`config.mk`:
```
export PLATFORM = asap7
export DESIGN_NAME = vernier_tdc_mc
export DESIGN_NICKNAME = d
export VERILOG_FILES = /design/src/rtl/vernier_tdc_mc.sv
export SDC_FILE = /design/constraint.sdc
export NUM_CORES = 1
export LEC_CHECK = 0
export ABC_AREA = 0
export CAP_MARGIN = 20
export CORE_AREA = 1.5 1.5 11.3 11.5
export CORNER = TC
export DETAILED_ROUTE_END_ITERATION = 16
export DIE_AREA = 0 0 12.8 13
export DONT_BUFFER_PORTS = 1
export GPL_TIMING_DRIVEN = 0
export PLACE_DENSITY = 0.81
export SYNTH_ARGS = -nofsm -noshare
export SYNTH_HDL_FRONTEND = slang
export SYNTH_HIERARCHICAL = 1
export SYNTH_MINIMUM_KEEP_SIZE = 0
export SYNTH_SLANG_ARGS = --single-unit
```
`constraint.sdc`:
```
# times in ps, capacitances in fF
create_clock -name clk -period 750 [get_ports clk]
set_clock_uncertainty 5 [all_clocks]
set_input_delay 37.5 -clock clk [delete_from_list [all_inputs] [get_ports clk]]
set_output_delay 37.5 -clock clk [all_outputs]
set_load 0.5 [all_outputs]
```
`src/rtl/vernier_tdc_mc.sv`:
```
// ---------------------------------------------------------------------------
// vernier_tdc_mc : multi-channel Vernier time-to-digital converter.
//
// One shared start event and CHANNELS independent stop events. Each interval
// is a coarse clock-cycle count plus a fine correction. The fine correction
// is taken from delay-line thermometer codes captured at the start and stop
// edges:
//   result = coarse * 2^FINE_BITS + popcount(start_fine) - popcount(stop_fine)
//
// Ports
//   clk         system clock, rising edge
//   reset       synchronous, active-low
//   start       start event pulse (accepted only in IDLE)
//   start_fine  start thermometer code, TAPS wide
//   stop        per-channel stop pulses
//   stop_fine   per-channel stop thermometer codes, channel i at [i*TAPS +: TAPS]
//   result      per-channel interval, channel i at [i*W +: W]
//   valid       channel result captured
//   ovf         channel timed out without a stop (result forced all-ones)
//   busy        measurement running
//   done        one-cycle pulse when a measurement completes
// ---------------------------------------------------------------------------

// Ones count of a thermometer code. Counting ones instead of locating the
// transition makes the decode tolerant of bubbles.
module vernier_tdc_popcnt #(
    parameter int FINE_BITS = 3,
    parameter int TAPS      = (1 << FINE_BITS) - 1
) (
    input  logic [TAPS-1:0]      therm,
    output logic [FINE_BITS-1:0] bin
);
    always_comb begin
        bin = '0;
        for (int i = 0; i < TAPS; i++)
            bin = bin + FINE_BITS'(therm[i]);
    end
endmodule

// Per-channel datapath: fine decode, candidate interval and capture enable.
module vernier_tdc_lane #(
    parameter int COARSE_BITS = 6,
    parameter int FINE_BITS   = 3,
    parameter int TAPS        = (1 << FINE_BITS) - 1,
    parameter int W           = COARSE_BITS + FINE_BITS
) (
    input  logic                   run,
    input  logic                   stop,
    input  logic [TAPS-1:0]        stop_fine,
    input  logic                   valid_q,
    input  logic [COARSE_BITS-1:0] cnt,
    input  logic [FINE_BITS-1:0]   start_bin,
    output logic                   cap,
    output logic [W-1:0]           meas
);
    logic [FINE_BITS-1:0] stop_bin;

    vernier_tdc_popcnt #(.FINE_BITS(FINE_BITS), .TAPS(TAPS)) u_pc (
        .therm (stop_fine),
        .bin   (stop_bin)
    );

    // {cnt, start_bin} is cnt*2^FINE_BITS + start_bin; with cnt >= 1 and
    // stop_bin <= TAPS the difference is always >= 1, so no underflow.
    assign meas = {cnt, start_bin} - W'(stop_bin);
    assign cap  = run && stop && !valid_q;
endmodule

module vernier_tdc_mc #(
    parameter int CHANNELS    = 4,
    parameter int COARSE_BITS = 6,
    parameter int FINE_BITS   = 3,
    parameter int TAPS        = (1 << FINE_BITS) - 1,
    parameter int W           = COARSE_BITS + FINE_BITS
) (
    input  logic                     clk,
    input  logic                     reset,
    input  logic                     start,
    input  logic [TAPS-1:0]          start_fine,
    input  logic [CHANNELS-1:0]      stop,
    input  logic [CHANNELS*TAPS-1:0] stop_fine,
    output logic [CHANNELS*W-1:0]    result,
    output logic [CHANNELS-1:0]      valid,
    output logic [CHANNELS-1:0]      ovf,
    output logic                     busy,
    output logic                     done
);
    typedef enum logic [1:0] {IDLE, RUN, DONE} state_t;

    localparam logic [COARSE_BITS-1:0] CNT_MAX = {COARSE_BITS{1'b1}};

    state_t                        state_q, state_d;
    logic [COARSE_BITS-1:0]        cnt_q, cnt_d;
    logic [FINE_BITS-1:0]          start_bin_q, start_bin_d;
    logic [CHANNELS-1:0][W-1:0]    result_q, result_d;
    logic [CHANNELS-1:0]           valid_q, valid_d;
    logic [CHANNELS-1:0]           ovf_q, ovf_d;

    logic [FINE_BITS-1:0]          start_pc;
    logic [CHANNELS-1:0]           cap;
    logic [CHANNELS-1:0][W-1:0]    meas;

    vernier_tdc_popcnt #(.FINE_BITS(FINE_BITS), .TAPS(TAPS)) u_start_pc (
        .therm (start_fine),
        .bin   (start_pc)
    );

    for (genvar g = 0; g < CHANNELS; g++) begin : g_lane
        vernier_tdc_lane #(
            .COARSE_BITS (COARSE_BITS),
            .FINE_BITS   (FINE_BITS),
            .TAPS        (TAPS),
            .W           (W)
        ) u_lane (
            .run       (state_q == RUN),
            .stop      (stop[g]),
            .stop_fine (stop_fine[g*TAPS +: TAPS]),
            .valid_q   (valid_q[g]),
            .cnt       (cnt_q),
            .start_bin (start_bin_q),
            .cap       (cap[g]),
            .meas      (meas[g])
        );
    end

    always_comb begin
        state_d     = state_q;
        cnt_d       = cnt_q;
        start_bin_d = start_bin_q;
        result_d    = result_q;
        valid_d     = valid_q;
        ovf_d       = ovf_q;
        case (state_q)
            IDLE: begin
                if (start) begin
                    state_d     = RUN;
                    cnt_d       = COARSE_BITS'(1);
                    start_bin_d = start_pc;
                    result_d    = '0;
                    valid_d     = '0;
                    ovf_d       = '0;
                end
            end
            RUN: begin
                cnt_d = cnt_q + 1'b1;
                for (int i = 0; i < CHANNELS; i++) begin
                    if (cap[i]) begin
                        result_d[i] = meas[i];
                        valid_d[i]  = 1'b1;
                    end
                end
                if (&valid_d) begin
                    state_d = DONE;
                end else if (cnt_q == CNT_MAX) begin
                    // Last representable coarse count: time out the rest.
                    for (int i = 0; i < CHANNELS; i++) begin
                        if (!valid_d[i]) begin
                            ovf_d[i]    = 1'b1;
                            result_d[i] = '1;
                        end
                    end
                    state_d = DONE;
                end
            end
            DONE:    state_d = IDLE;
            default: state_d = IDLE;
        endcase
    end

    always_ff @(posedge clk) begin
        if (!reset) begin
            state_q     <= IDLE;
            cnt_q       <= '0;
            start_bin_q <= '0;
            result_q    <= '0;
            valid_q     <= '0;
            ovf_q       <= '0;
        end else begin
            state_q     <= state_d;
            cnt_q       <= cnt_d;
            start_bin_q <= start_bin_d;
            result_q    <= result_d;
            valid_q     <= valid_d;
            ovf_q       <= ovf_d;
        end
    end

    assign result = result_q;
    assign valid  = valid_q;
    assign ovf    = ovf_q;
    assign busy   = (state_q == RUN);
    assign done   = (state_q == DONE);
endmodule

```
# Yosys cells after proc, flatten, opt, wreduce, memory -nomap -nowiden
# Index checks and enable logic that the tools add are counted.
# op_classes
add_sub_neg,35
n_eq_ne,11
mux,35
n_reduce_logical,22
# ops
operator,count
2-to-1 mux 36 bit,3
2-to-1 mux 9 bit,8
case mux 36 bit (2 select lines),1
adder 3 x 1 -> 3 bit,21
subtractor 9 x 3 -> 9 bit,4
AND reduction 5 bit,4
case mux 4 bit (2 select lines),2
!= test 2 bit (second input constant),7
adder 2 x 1 -> 3 bit,4
2-to-1 mux 1 bit,12
2-to-1 mux 4 bit,3
case mux 6 bit (2 select lines),1
adder 1 x 1 -> 2 bit,5
logical AND 1 bit,8
adder 6 x 1 -> 6 bit (second input constant),1
equality test 6 bit (second input constant),1
2-to-1 mux 2 bit,3
2-to-1 mux 6 bit,1
AND reduction 2 bit,3
logical NOT 1 bit,4
case mux 2 bit (2 select lines),1
AND reduction 4 bit,1
!= test 3 bit (second input constant),1
equality test 2 x 1 -> 1 bit (second input constant),1
3 further kinds,3
# totals
regBits,55
in_bits,42
out_inout_bits,46
word_cells,115

# Logic depth before layout (Yosys ltp)
# Gate-level depths: netlist (run 1).
# depth
ltp_word,12
ltp_mapped,13
depth_no_buf,13

# By module
# Netlist (run 1), hierarchy kept.
# by_module_without_submodules
module,n_inst,cells_each,area_each_um2,seq_area_each_um2
vernier_tdc_mc,1,273,35.050,16.038
vernier_tdc_lane,4,29,3.324,0.000
vernier_tdc_popcnt,5,12,1.400,0.000

# Worst setup path after synthesis (run 1)
# OpenSTA, ideal clock, no wires.
# synth_timing
kind,input -> register
start,input port stop_fine[8]
end,register result_q (netlist bit result[14])
setup_ps,18.2
arrival_ps,463.5
t_required_ps,726.8
setup_slack_ps,263.3
stages,13
path_buffers,0
cell_sequence,INVx3 -> FAx1 -> FAx1 -> FAx1 -> FAx1 -> INVx3 -> INVx2 -> NAND2x1 -> AOI22x1 -> OR4x2 -> XNOR2x2 -> AO32x1 -> OA21x2
# synth_rtl
item,line_no,text
start: declaration,81,"input logic [CHANNELS*TAPS-1:0] stop_fine,"
end signal: assignment,182,result_q <= result_d;
end: declaration,95,"logic [CHANNELS-1:0][W-1:0] result_q, result_d;"

==> results.md, run 1 <==
- Root Buffer: BUFx2
- Global Route Usage Sum: 8.51%
- Worst Hold Depth: 4
- Worst slew pin tran: 163 ps
- Most frequent cells in the layout: INVx1, DFFHQNx1, INVx3
- Power density cells: 4640 mW/mm^2
- Reg2Reg Depth: 6
- Switching power: 0.0973 mW
- First-pass GRT wire length: 1820 um
- M3 Wirelength: 579 um
- Hold Fails Final Rpt: 0
- Final net count: 527
- Total negative slack: 0 ps
- RSZ-0062 raised after global routing: no
- Lkg Pwr: 48.6 nW
- DR iter-0 viols: 67
- Number of global-route vias before repair: 3,695
- Slew HR: 49.0%
- Critical Path RT: 793 ps
- Worst setup path class: primary input to register
- Routed wire length on M4: 183 um
- Status: finished, final reports clean
- CORE AREA: 95.0 um^2
- Tcrit/Tclk final: 60.1%
- Placer congestion estimate: 0.561
- DRT Pass-1 Iters: 4
- Clock sink count: 55
- GRT Residual Overflow: 0
- Worst skew pair latency: 61 ps
- Final std cells w/o fill: 534
- Inst Count DP: 521
- Max Buffers Root-to-Sink: 2
- Combinational power share: 50.5%
- Syn. warnings: 41
- Sequential Power Share: 33.8%
- Peak supply drop: 0.00133 V
- Cells after synthesis: 449
- WL/cell: 2.19 um
- Clock power frac: 15.8%
- Sw frac: 35.8%
- Share of cells above drive strength 1: 39.6%
- Sequential area share after synthesis: 29.0%
- P&R area growth vs syn: 5.82%
- Ports: 88
- PortBufs: 0
- Final wirelength: 1170 um
- Die Span X: 12.8 um
- Worst flop-to-flop path endpoint: result[34]$_SDFFE_PN0P_
- Achievable frequency: 2220 MHz
- CTS tree: built
- Netlist cell types: 34
- Largest net degree at the start of global routing: 22
- Hold Path End: state_q[0]$_SDFFE_PN0P_
- Antenna-violating nets left: 0
- Die area: 166 um^2
- Data arrival, critical path: 493 ps
- Wire length on M2: 366 um
- Fill count: 489
- Drt drc: 0
- Initial Utilization: 58.3%
- Post-Syn Nets: 515
- # rows: 36
- Internal: 0.174 mW
- Hpwl dp: 918 um
- Worst hold start: reset
- Most common cell after layout, fill and taps aside: INVx1
- Syn avg cell area: 0.123 um^2
- Post-synth design cell area: 55.3 um^2
- Max Cap Viol: 0
- Reg2reg start: cnt_q[0]$_SDFFE_PN0P_
- Worst-path fanout max: 6
- H-tree level count: 2
- R2r setup slk: 404 ps
- Highest metal used: M5
- Vias/cell: 7.41
- Seq cells post-synth: 55
- Final-report setup violation count: 0
- Total CTS buffers: 5
- Critical path endpoint category: register
- Max Slew Vio Count: 0
- CP Launch Type: primary input
- Ant. Diodes: 0
- Hold crit path type: primary input to register
- Reg clk slew, reported paths: 52 ps
- Final min period: 450 ps
- Chip height: 13 um
- Total number of vias: 3,955
==> flip-flops by register name, indices dropped and copies added, names as in the netlist <==
signal	count
result	36
cnt_q	6
start_bin_q	3
state_q	2
ovf	4
valid	4
==> metal layers <==
metal  vias to the layer above  global-route usage (%)
M2                        2148                    17.0
M3                         299                    18.5
M6                           0                       0
M7                           -                       0
M5                           0                    1.67
M4                          53                    4.00
M1                        1455                       -
==> logic make-up (layout without fill, tap and decap cells) <==
| group | count (synthesis) | count (layout) | synth area share [%] |
|---|---|---|---|
| simple gates | 82 | 82 | 14.9 |
| compound gates | 112 | 112 | 22.6 |
| xor+xnor | 33 | 33 | 9.77 |
| fa+ha+maj | 24 | 24 | 8.85 |
| flops | 55 | 55 | 29.0 |
| buf+inv | 143 | 156 | 15.0 |
==> cells in the mapped netlist (all sizes together) <==
cell type  number  area [um^2]
XNOR2          29         4.77
OA211           4        0.467
BUF            16         1.33
AO21            6        0.525
FA             24         4.90
OR5             9         1.06
AND2            7        0.612
AND4            5        0.569
OAI21           5        0.583
DFFHQN         55         16.0
AOI21           5        0.583
XOR2            4        0.642
NAND2          13         1.14
NOR2            7        0.846
OR2             8        0.700
AND3           11        0.962
INV           127         6.97
AND5            1        0.292
OR3            12         1.05
AOI22           4        0.583
OR4             9        0.991
AO22            6        0.787
AO32           40         4.67
OA21           42         4.29
==> power by group through the flow <==
stage          Sequential [mW]  Combinational [mW]  Clock, mW
2_1_floorplan           0.0957               0.125          0
3_3_place_gp            0.0959               0.134          0
3_5_place_dp            0.0959               0.136          0
4_1_cts                 0.0918               0.137     0.0429
5_1_grt                 0.0920               0.143     0.0448
6_report                0.0918               0.137     0.0429
==> layout make-up <==
| type | count | area [um^2] | area share (%) |
|---|---|---|---|
| inverters | 127 | 6.97 | 11.9 |
| flip-flops and latches | 55 | 16.0 | 27.4 |
| plain buffers | 16 | 1.33 | 2.27 |
| clock buffers | 7 | 0.685 | 1.17 |
| well taps | 72 | 2.10 | 3.58 |
| repair buffers | 5 | 0.365 | 0.622 |
| multi-input cells | 251 | 31.0 | 52.9 |
| clock inverters | 1 | 0.0729 | 0.124 |
==> worst max-delay path, stage by stage <==
cell and delay [ps]:
INVx3 4, FAx1 61, FAx1 70, FAx1 44
FAx1 76, INVx3 17, INVx2 13, NAND2x1 14
AOI22x1 31, OR4x2 50, XNOR2x2 30, AO32x1 24
OA21x2 21
==> per-stage QoR <==
stage          instance area [um^2]  power (mW)  utilization (%)  hold WS (ps)  worst slack (ps)
2_1_floorplan                  55.3       0.221                -          37.5               263
3_3_place_gp                   57.4       0.230             60.5          39.2               243
3_5_place_dp                   57.4       0.232             60.5          40.2               228
4_1_cts                        58.6       0.272             61.6          3.68               296
5_1_grt                        58.6       0.280             61.6          1.78               285
6_report                       58.6       0.272             61.6          5.77               300
==> worst max path at each step <==
| stage | from | endpoint | slack [ps] | depth (start not counted) |
|---|---|---|---|---|
| finish | stop_fine[22] | result[32]$_SDFFE_PN0P_ | 300 | 13 |
| global route | stop_fine[22] | result[32]$_SDFFE_PN0P_ | 285 | 13 |
| detailed placement | stop_fine[1] | result[5]$_SDFFE_PN0P_ | 228 | 13 |
| global placement | stop_fine[8] | result[14]$_SDFFE_PN0P_ | 243 | 13 |
| CTS | stop_fine[1] | result[5]$_SDFFE_PN0P_ | 296 | 13 |
| floorplan | stop_fine[8] | result[14]$_SDFFE_PN0P_ | 263 | 13 |
==> repair_timing <==
item                      CTS  global route
gates resized for setup     0             0
setup buffers               0             0
hold endpoints to repair   24             0
hold buffers                5             0
No activity file was read; power rests on OpenSTA's default activity.
==> inputs of run 2 (changes only) <==
--- a/config.mk
+++ b/config.mk
@@ -5,15 +5,15 @@
 export SDC_FILE = /design/constraint.sdc
 export NUM_CORES = 1
 export LEC_CHECK = 0
-export ABC_AREA = 0
+export ABC_AREA = 1
 export CAP_MARGIN = 20
-export CORE_AREA = 1.5 1.5 11.3 11.5
+export CORE_AREA = 1.5 1.5 11.9 12.1
 export CORNER = TC
 export DETAILED_ROUTE_END_ITERATION = 16
-export DIE_AREA = 0 0 12.8 13
+export DIE_AREA = 0 0 13.4 13.6
 export DONT_BUFFER_PORTS = 1
 export GPL_TIMING_DRIVEN = 0
-export PLACE_DENSITY = 0.81
+export PLACE_DENSITY = 0.83
 export SYNTH_ARGS = -nofsm -noshare
 export SYNTH_HDL_FRONTEND = slang
 export SYNTH_HIERARCHICAL = 1
==> constraint.sdc (replaced) <==
# times in ps, capacitances in fF
create_clock -name clk -period 390 [get_ports clk]
set_clock_uncertainty 5 [all_clocks]
set_input_delay 19.5 -clock clk [delete_from_list [all_inputs] [get_ports clk]]
set_output_delay 19.5 -clock clk [all_outputs]
set_load 0.5 [all_outputs]
==> run 2 against run 1 <==
- the flow now finishes with violations (negative setup slack)
- routed wire length fell by 3.6%
- register-to-register slack worse by 380 ps
- via count hardly changed
- synthesized cell count grew 13%
- sequential power is 97% higher
- critical path depth rose by 2
- cell area up 14%
==> results.md, run 2 <==
- Status: finished, violations left
- Violated checks: negative setup slack
- PortBufs: 0 (unchanged)
- Seq cells post-synth: 55 (unchanged)
- Reg2Reg Depth: 9 (+3)
- Ports: 88 (unchanged)
- Max Buffers Root-to-Sink: 2 (unchanged)
- Utilization after layout: 63.0% (+1.3 points)
- Worst slew pin tran: 169 ps (+5.42 ps)
- Post-Syn Nets: 575 (+12%)
- Syn. warnings: 41 (unchanged)
- Final wirelength: 1130 um (-3.6%)
- GRT Residual Overflow: 0 (unchanged)
- Hold Fails Final Rpt: 0 (unchanged)
- Worst-path fanout max: 4 (-2)
- Fill count: 565 (+16%)
- Vias/cell: 6.43 (-13%)
- Reg clk slew, reported paths: 48 ps (-4 ps)
- Largest net degree at the start of global routing: 17 (-23%)
- Lkg Pwr: 57.0 nW (+17%)
- Post-synth ARST share: 0% (unchanged)
- Final-report setup violation count: 21 (+21)
- Total number of vias: 3,953 (-0.051%)
- Peak supply drop: 0.00315 V (+140%)
- First-pass GRT wire length: 1840 um (+1.5%)
- M3 Wirelength: 574 um (-0.86%)
- Min setup slack post-route: -25.8 ps (-325 ps)
- Netlist cell types: 30 (-12%)
- Worst skew pair latency: 61 ps (about the same)
- Crit path cell chain: INVx5 -> FAx1 -> FAx1 -> FAx1 -> FAx1 -> INVx3 -> INVx4 -> NAND2x2 -> NAND2x1 -> OAI21x1 -> NAND3x1 -> XOR2x2 -> AND2x4 -> AOI22x1 -> AOI21x1
- Most frequent cells in the layout: INVx1, DFFHQNx1, NAND2x1, AOI21x1, AOI22x1
- CORE AREA: 106 um^2 (+12%)
- Slew HR: 47.3% (-1.7 points)
- WL/cell: 1.84 um (-16%)
- Most frequent CP cell: FAx1
- Wire length on M2: 364 um (-0.55%)
- Initial Utilization: 57.7% (-0.51 points)
- Most common cell in the netlist: INVx1
- Syn avg cell area: 0.121 um^2 (-2.1%)
- Share of cells above drive strength 1: 31.5% (-8.1 points)
- Sequential area share after synthesis: 26.1% (-2.9 points)
- DRT Pass-1 Iters: 4 (unchanged)
- Tcrit/Tclk final: 107%
- Worst setup path class: primary input to register
- Final min period: 416 ps
- Data arrival, critical path: 454 ps (-39 ps)
- CTS tree: built
- P&R area growth vs syn: 9.09%
- Routed wire length on M4: 148 um (-19%)
- RSZ-0062 raised after global routing: yes
- CP Launch Type: primary input
- Critical Path Max Stage Delay: 76 ps (about the same)
- Top cells by area, synth: DFFHQNx1, AOI22x1, AOI21x1
- Critical path endpoint category: register
- Final net count: 604 (+15%)
- Antenna-violating nets left: 0 (unchanged)
- Top post-synthesis cells by count: INVx1, DFFHQNx1, NAND2x1
- Critical Path RT: 428 ps (-364 ps)
- Ant. Diodes: 0 (unchanged)
- Die area: 182 um^2 (+9.5%)
- Clock sink count: 55 (unchanged)
- Root Buffer: BUFx2
- Max Cap Viol: 0 (unchanged)
- Max Slew Vio Count: 0 (unchanged)
- Crit-path slowest cell: FAx1
- Most common cell after layout, fill and taps aside: INVx1
- H-tree level count: 2 (unchanged)
- Worst Hold Depth: 4 (unchanged)
- Achievable frequency: 2400 MHz
- Total CTS buffers: 5 (unchanged)
- Total negative slack: -219 ps (-219 ps)
- Main synth FF type: DFFHQNx1
- Cells after synthesis: 509 (+13%)
- Number of global-route vias before repair: 3,891 (+5.3%)
- Placer congestion estimate: 0.563 (+0.29%)
- Leading area contributor after synthesis: DFFHQNx1
- Hpwl dp: 933 um (+1.7%)
- Chip height: 13.6 um (+4.6%)
- Die Span X: 13.4 um (+4.7%)
- Drt drc: 0 (unchanged)
- Max reg flops: 36 (unchanged)
- Top cell type's share of synthesized area: 26.1% (-2.9 points)
- Power density cells: 8860 mW/mm^2 (+91%)
- Global Route Usage Sum: 7.89% (-0.62 points)
- Hold crit path type: primary input to register
- DR iter-0 viols: 48 (-28%)
- Post-synth design cell area: 61.4 um^2 (+11%)
- # rows: 38 (+5.6%)
==> run 2: changes by cell type after synthesis, sizes merged, moves of 8 or more <==
cell	change
OR4	-9
AO32	-40
NAND2	+43
OR5	-9
OA21	-29
OR3	-8
AOI22	+36
NOR2	+9
AND2	+11
XOR2	+21
XNOR2	-25
AOI21	+42
INV	+28
==> run 2: kinds of logic after synthesis <==
kind of cell | share of synthesized area (%)
AO/OA/AOI/OAI | 24.1
adder cells (fa/ha/maj) | 7.98
AND/OR/NAND/NOR | 17.6
buffers and inverters | 16.5
XOR/XNOR | 7.67
flip-flops | 26.1
==> run 2: cell type report <==
type                    count  area [um^2]  area share (%)
clock inverters             1       0.0729           0.109
well taps                  76         2.22            3.31
repair buffers             22         1.91            2.85
plain buffers              14         1.82            2.72
flip-flops and latches     55         16.1            24.0
clock buffers               7        0.685            1.02
inverters                 155         8.78            13.1
multi-input cells         285         35.5            52.9
==> run 2: critical path: cells and delay by family <==
kind / cells / cell delay (ps)
xor gates and xnor gates: 1 / 36
AOI/OAI and AO/OA: 3 / 52
buffers and inverters: 3 / 36
and+or+nand+nor: 4 / 58
adders and majority gates: 4 / 249
==> run 2: final timing paths <==
kind	start	end	slack (ps)
setup / recovery	stop_fine[21]	result[35]$_SDFFE_PN0P_	-26
hold / removal	stop[0]	result[0]$_SDFFE_PN0P_	3
setup reg to reg	state_q[1]$_SDFFE_PN0P_	result[32]$_SDFFE_PN0P_	22
hold reg to reg	ovf[2]$_SDFFE_PN0P_	ovf[2]$_SDFFE_PN0P_	48
==> run 2: repair_timing <==
item / 4_1_cts / 5_1_grt
setup buffers: 9 / 6
resized for setup: 6 / 9
hold buffers: 8 / 1
setup endpoints to repair: 20 / 38
hold endpoints to repair: 14 / 1
pin swaps: 20 / 16
==> run 2: report_power, final <==
part | switching (mW) | leakage [nW] | internal [mW]
clock | 0.0533 | 0.861 | 0.0296
combinational | 0.177 | 44.0 | 0.152
sequential | 0.00464 | 12.2 | 0.177
==> run 2: metal layers <==
metal	up-vias	share of wire (%)	GRT usage (%)
M7	-	0	0
M6	0	0	0
M5	0	3.6	2.09
M4	44	13	3.74
M3	229	51	17.5
M2	2135	32	14.9
M1	1545	-	-
==> run 2: per-stage QoR <==
stage / setup slack [ps] / hold WS [ps] / power, mW / area (um^2) / instances
CTS: -24.8 / 1.79 / 0.585 / 66.3 / 610
global route: -43.1 / 0.548 / 0.616 / 67.0 / 615
global placement: -85.8 / 45.6 / 0.486 / 64.0 / 585
detailed placement: -91.4 / 45.3 / 0.490 / 64.0 / 585
finish: -25.8 / 3.09 / 0.594 / 67.0 / 615
floorplan: -68.0 / 43.9 / 0.467 / 61.8 / 509
==> inputs of run 3 (changes only) <==
--- a/config.mk
+++ b/config.mk
@@ -7,10 +7,10 @@
 export LEC_CHECK = 0
 export ABC_AREA = 1
 export CAP_MARGIN = 20
-export CORE_AREA = 1.5 1.5 11.9 12.1
+export CORE_AREA = 1.5 1.5 11.5 12.6
 export CORNER = TC
 export DETAILED_ROUTE_END_ITERATION = 16
-export DIE_AREA = 0 0 13.4 13.6
+export DIE_AREA = 0 0 13 14.1
 export DONT_BUFFER_PORTS = 1
 export GPL_TIMING_DRIVEN = 0
 export PLACE_DENSITY = 0.83
==> run 3 against run 2 <==
- the flow still finishes with violations (negative setup slack)
- sequential cell count unchanged
- critical path depth unchanged
- clock-buffer cell count decreased by 1
- combinational power grew 2%
- largest power group unchanged
- non-clock buffer count down 2
- cell count up 0.33%
- hold slack worse by 2.2 ps
- maximum frequency is 1.5% higher
- sequential power is essentially flat
- setup slack better by 6.0 ps
- largest cell class unchanged
- sequential share of layout area is 0.38 points lower
==> results.md, run 3 (synthesized netlist as in run 2, its figures left out) <==
- Status: finished, violations left
- Violated checks: negative setup slack
- Chip height: 14.1 um (+3.7%)
- Total CTS buffers: 5 (unchanged)
- Vias/cell: 6.29 (-2.2%)
- Slew HR: 45.5% (-1.8 points)
- Worst setup path class: primary input to register
- Root Buffer: BUFx4
- Critical path endpoint category: register
- Max reg flops: 36 (unchanged)
- Hold_ws: 0.868 ps (-2.23 ps)
- H-tree level count: 2 (unchanged)
- GRT Residual Overflow: 0 (unchanged)
- Worst hold start: stop[2]
- Final wirelength: 1160 um (+2.9%)
- Global Route Usage Sum: 8.00% (+0.11 points)
- Drt drc: 0 (unchanged)
- Largest net degree at the start of global routing: 19 (+2)
- Ant. Diodes: 0 (unchanged)
- Post-place instance area: 64.1 um^2 (+0.18%)
- Final-report setup violation count: 24 (+14%)
- Reg clk slew, reported paths: 31 ps (-17 ps)
- WL/cell: 1.88 um (+2.6%)
- Hold Path End: result[21]$_SDFFE_PN0P_
- Most common cell after layout, fill and taps aside: INVx1
- Hold crit path type: primary input to register
- Placer congestion estimate: 0.549 (-2.5%)
- Max Buffers Root-to-Sink: 2 (unchanged)
- Power density cells: 9250 mW/mm^2 (+4.4%)
- DR iter-0 viols: 75 (+56%)
- DRT Pass-1 Iters: 2 (-2)
- Ports: 88 (unchanged)
- Clock sink count: 55 (unchanged)
- Final std cells w/o fill: 617 (+0.33%)
- Hold Fails Final Rpt: 0 (unchanged)
- Worst slew pin tran: 174 ps (+5.72 ps)
- Inst Count DP: 589 (+0.68%)
- Initial Utilization: 57.2% (-0.50 points)
- CP Buf/Inv Count: 3 (unchanged)
- Reg2reg start: state_q[1]$_SDFFE_PN0P_
- # rows: 40 (+5.3%)
- R2r setup slk: 13 ps (-9 ps)
- Share of cells above drive strength 1: 31.5% (-0.069 points)
- PortBufs: 0 (unchanged)
- Total number of vias: 3,880 (-1.8%)
- Crit path cell chain: CKINVDCx8 -> FAx1 -> FAx1 -> FAx1 -> FAx1 -> INVx3 -> INVx4 -> NAND2x2 -> NAND2x1 -> OAI21x1 -> NAND3x1 -> XOR2x2 -> AND2x4 -> AOI22x1 -> AOI21x1
- Worst-path fanout max: 4 (unchanged)
- Die area: 183 um^2 (+0.58%)
- Lkg Pwr: 57.7 nW (+1.1%)
- Total negative slack: -200 ps (+18.6 ps)
- Worst flop-to-flop path endpoint: result[28]$_SDFFE_PN0P_
- Final min period: 410 ps (-6.01 ps)
- Most frequent cells in the layout: INVx1, DFFHQNx1, AOI21x1
- First-pass GRT wire length: 1890 um (+2.4%)
- Crit-path slowest cell: FAx1
- Critical Path RT: 432 ps (+4 ps)
- Number of global-route vias before repair: 4,003 (+2.9%)
- Tcrit/Tclk final: 105% (-1.5 points)
- Peak supply drop: 0.00364 V (+16%)
- CTS tree: built
- Most frequent CP cell: FAx1
- Worst Hold Depth: 4 (unchanged)
- RSZ-0062 raised after global routing: yes
- Critical Path Max Stage Delay: 74 ps (-2 ps)
- Fill count: 548 (-3.0%)
- P&R area growth vs syn: 10.7%
- Reg2Reg Depth: 9 (unchanged)
- Antenna-violating nets left: 0 (unchanged)
- Achievable frequency: 2440 MHz (+1.5%)
- Design area: 68.0 um^2 (+1.4%)
- Min setup slack post-route: -19.8 ps (+6.01 ps)
- Max Cap Viol: 0 (unchanged)
- CP Launch Type: primary input
- Final net count: 602 (-0.33%)
- Place WS: -96.4 ps (-5.07 ps)
- CORE AREA: 107 um^2 (+0.88%)
- Max Slew Vio Count: 0 (unchanged)
- Die Span X: 13 um (-3.0%)
- Data arrival, critical path: 452 ps (-2 ps)
- Worst skew pair latency: 63 ps (+2 ps)
- Top delay family on crit path: adder cells
- Register area: 16.0 um^2 (-0.18%)
- Multi-input gate area: 35.7 um^2 (+0.70%)
- Hpwl dp: 948 um (+1.6%)
==> run 3: how the worst max path moves through the flow <==
stage / startpoint / to / slack [ps] / depth (start not counted)
floorplan: stop_fine[22] / result[35]$_SDFFE_PN0P_ / -68 / 15
global placement: stop_fine[22] / result[35]$_SDFFE_PN0P_ / -86 / 15
detailed placement: stop_fine[22] / result[35]$_SDFFE_PN0P_ / -96 / 15
CTS: stop_fine[22] / result[35]$_SDFFE_PN0P_ / -26 / 15
global route: stop_fine[8] / result[14]$_SDFFE_PN0P_ / -37 / 14
finish: stop_fine[21] / result[35]$_SDFFE_PN0P_ / -20 / 15
==> run 3: per-layer routing <==
metal	global-route usage, %	routed length, um
M3	17.7	612
M6	0	0
M7	0	0
M2	15.3	368
M4	3.21	130
M5	2.46	51
==> run 3: where the power goes <==
group | switching (mW) | internal (mW) | leakage, nW
registers | 0.00466 | 0.177 | 12.1
logic | 0.181 | 0.155 | 44.0
clock network | 0.0590 | 0.0519 | 1.53
==> run 3: cell type report <==
type / instances / area share (%)
buffer: 14 / 2.68
clock buffer: 6 / 1.39
clock inverter: 2 / 0.579
inverter: 155 / 13.1
multi-input combinational: 285 / 52.5
sequential: 55 / 23.6
tap: 80 / 3.43
timing repair buffer: 20 / 2.66
==> run 3: timing repair <==
| action | in CTS | in global routing |
|---|---|---|
| pin swaps | 19 | 11 |
| hold endpoints to repair | 11 | 0 |
| endpoints found under the setup margin | 25 | 27 |
| setup buffers | 13 | 2 |
| hold buffers | 6 | 0 |
| resized for setup | 4 | 8 |
==> run 3: tightest hold or removal path: stages <==
cell and delay, ps:
AND3x1 19, AND2x2 24, AOI22x1 11, AOI21x1 10
==> run 3: metrics by stage <==
step                power, mW  util [%]
global placement        0.486      59.7
CTS                     0.624      62.8
floorplan               0.467         -
finish                  0.629      63.3
detailed placement      0.491      59.7
global route            0.651      63.3
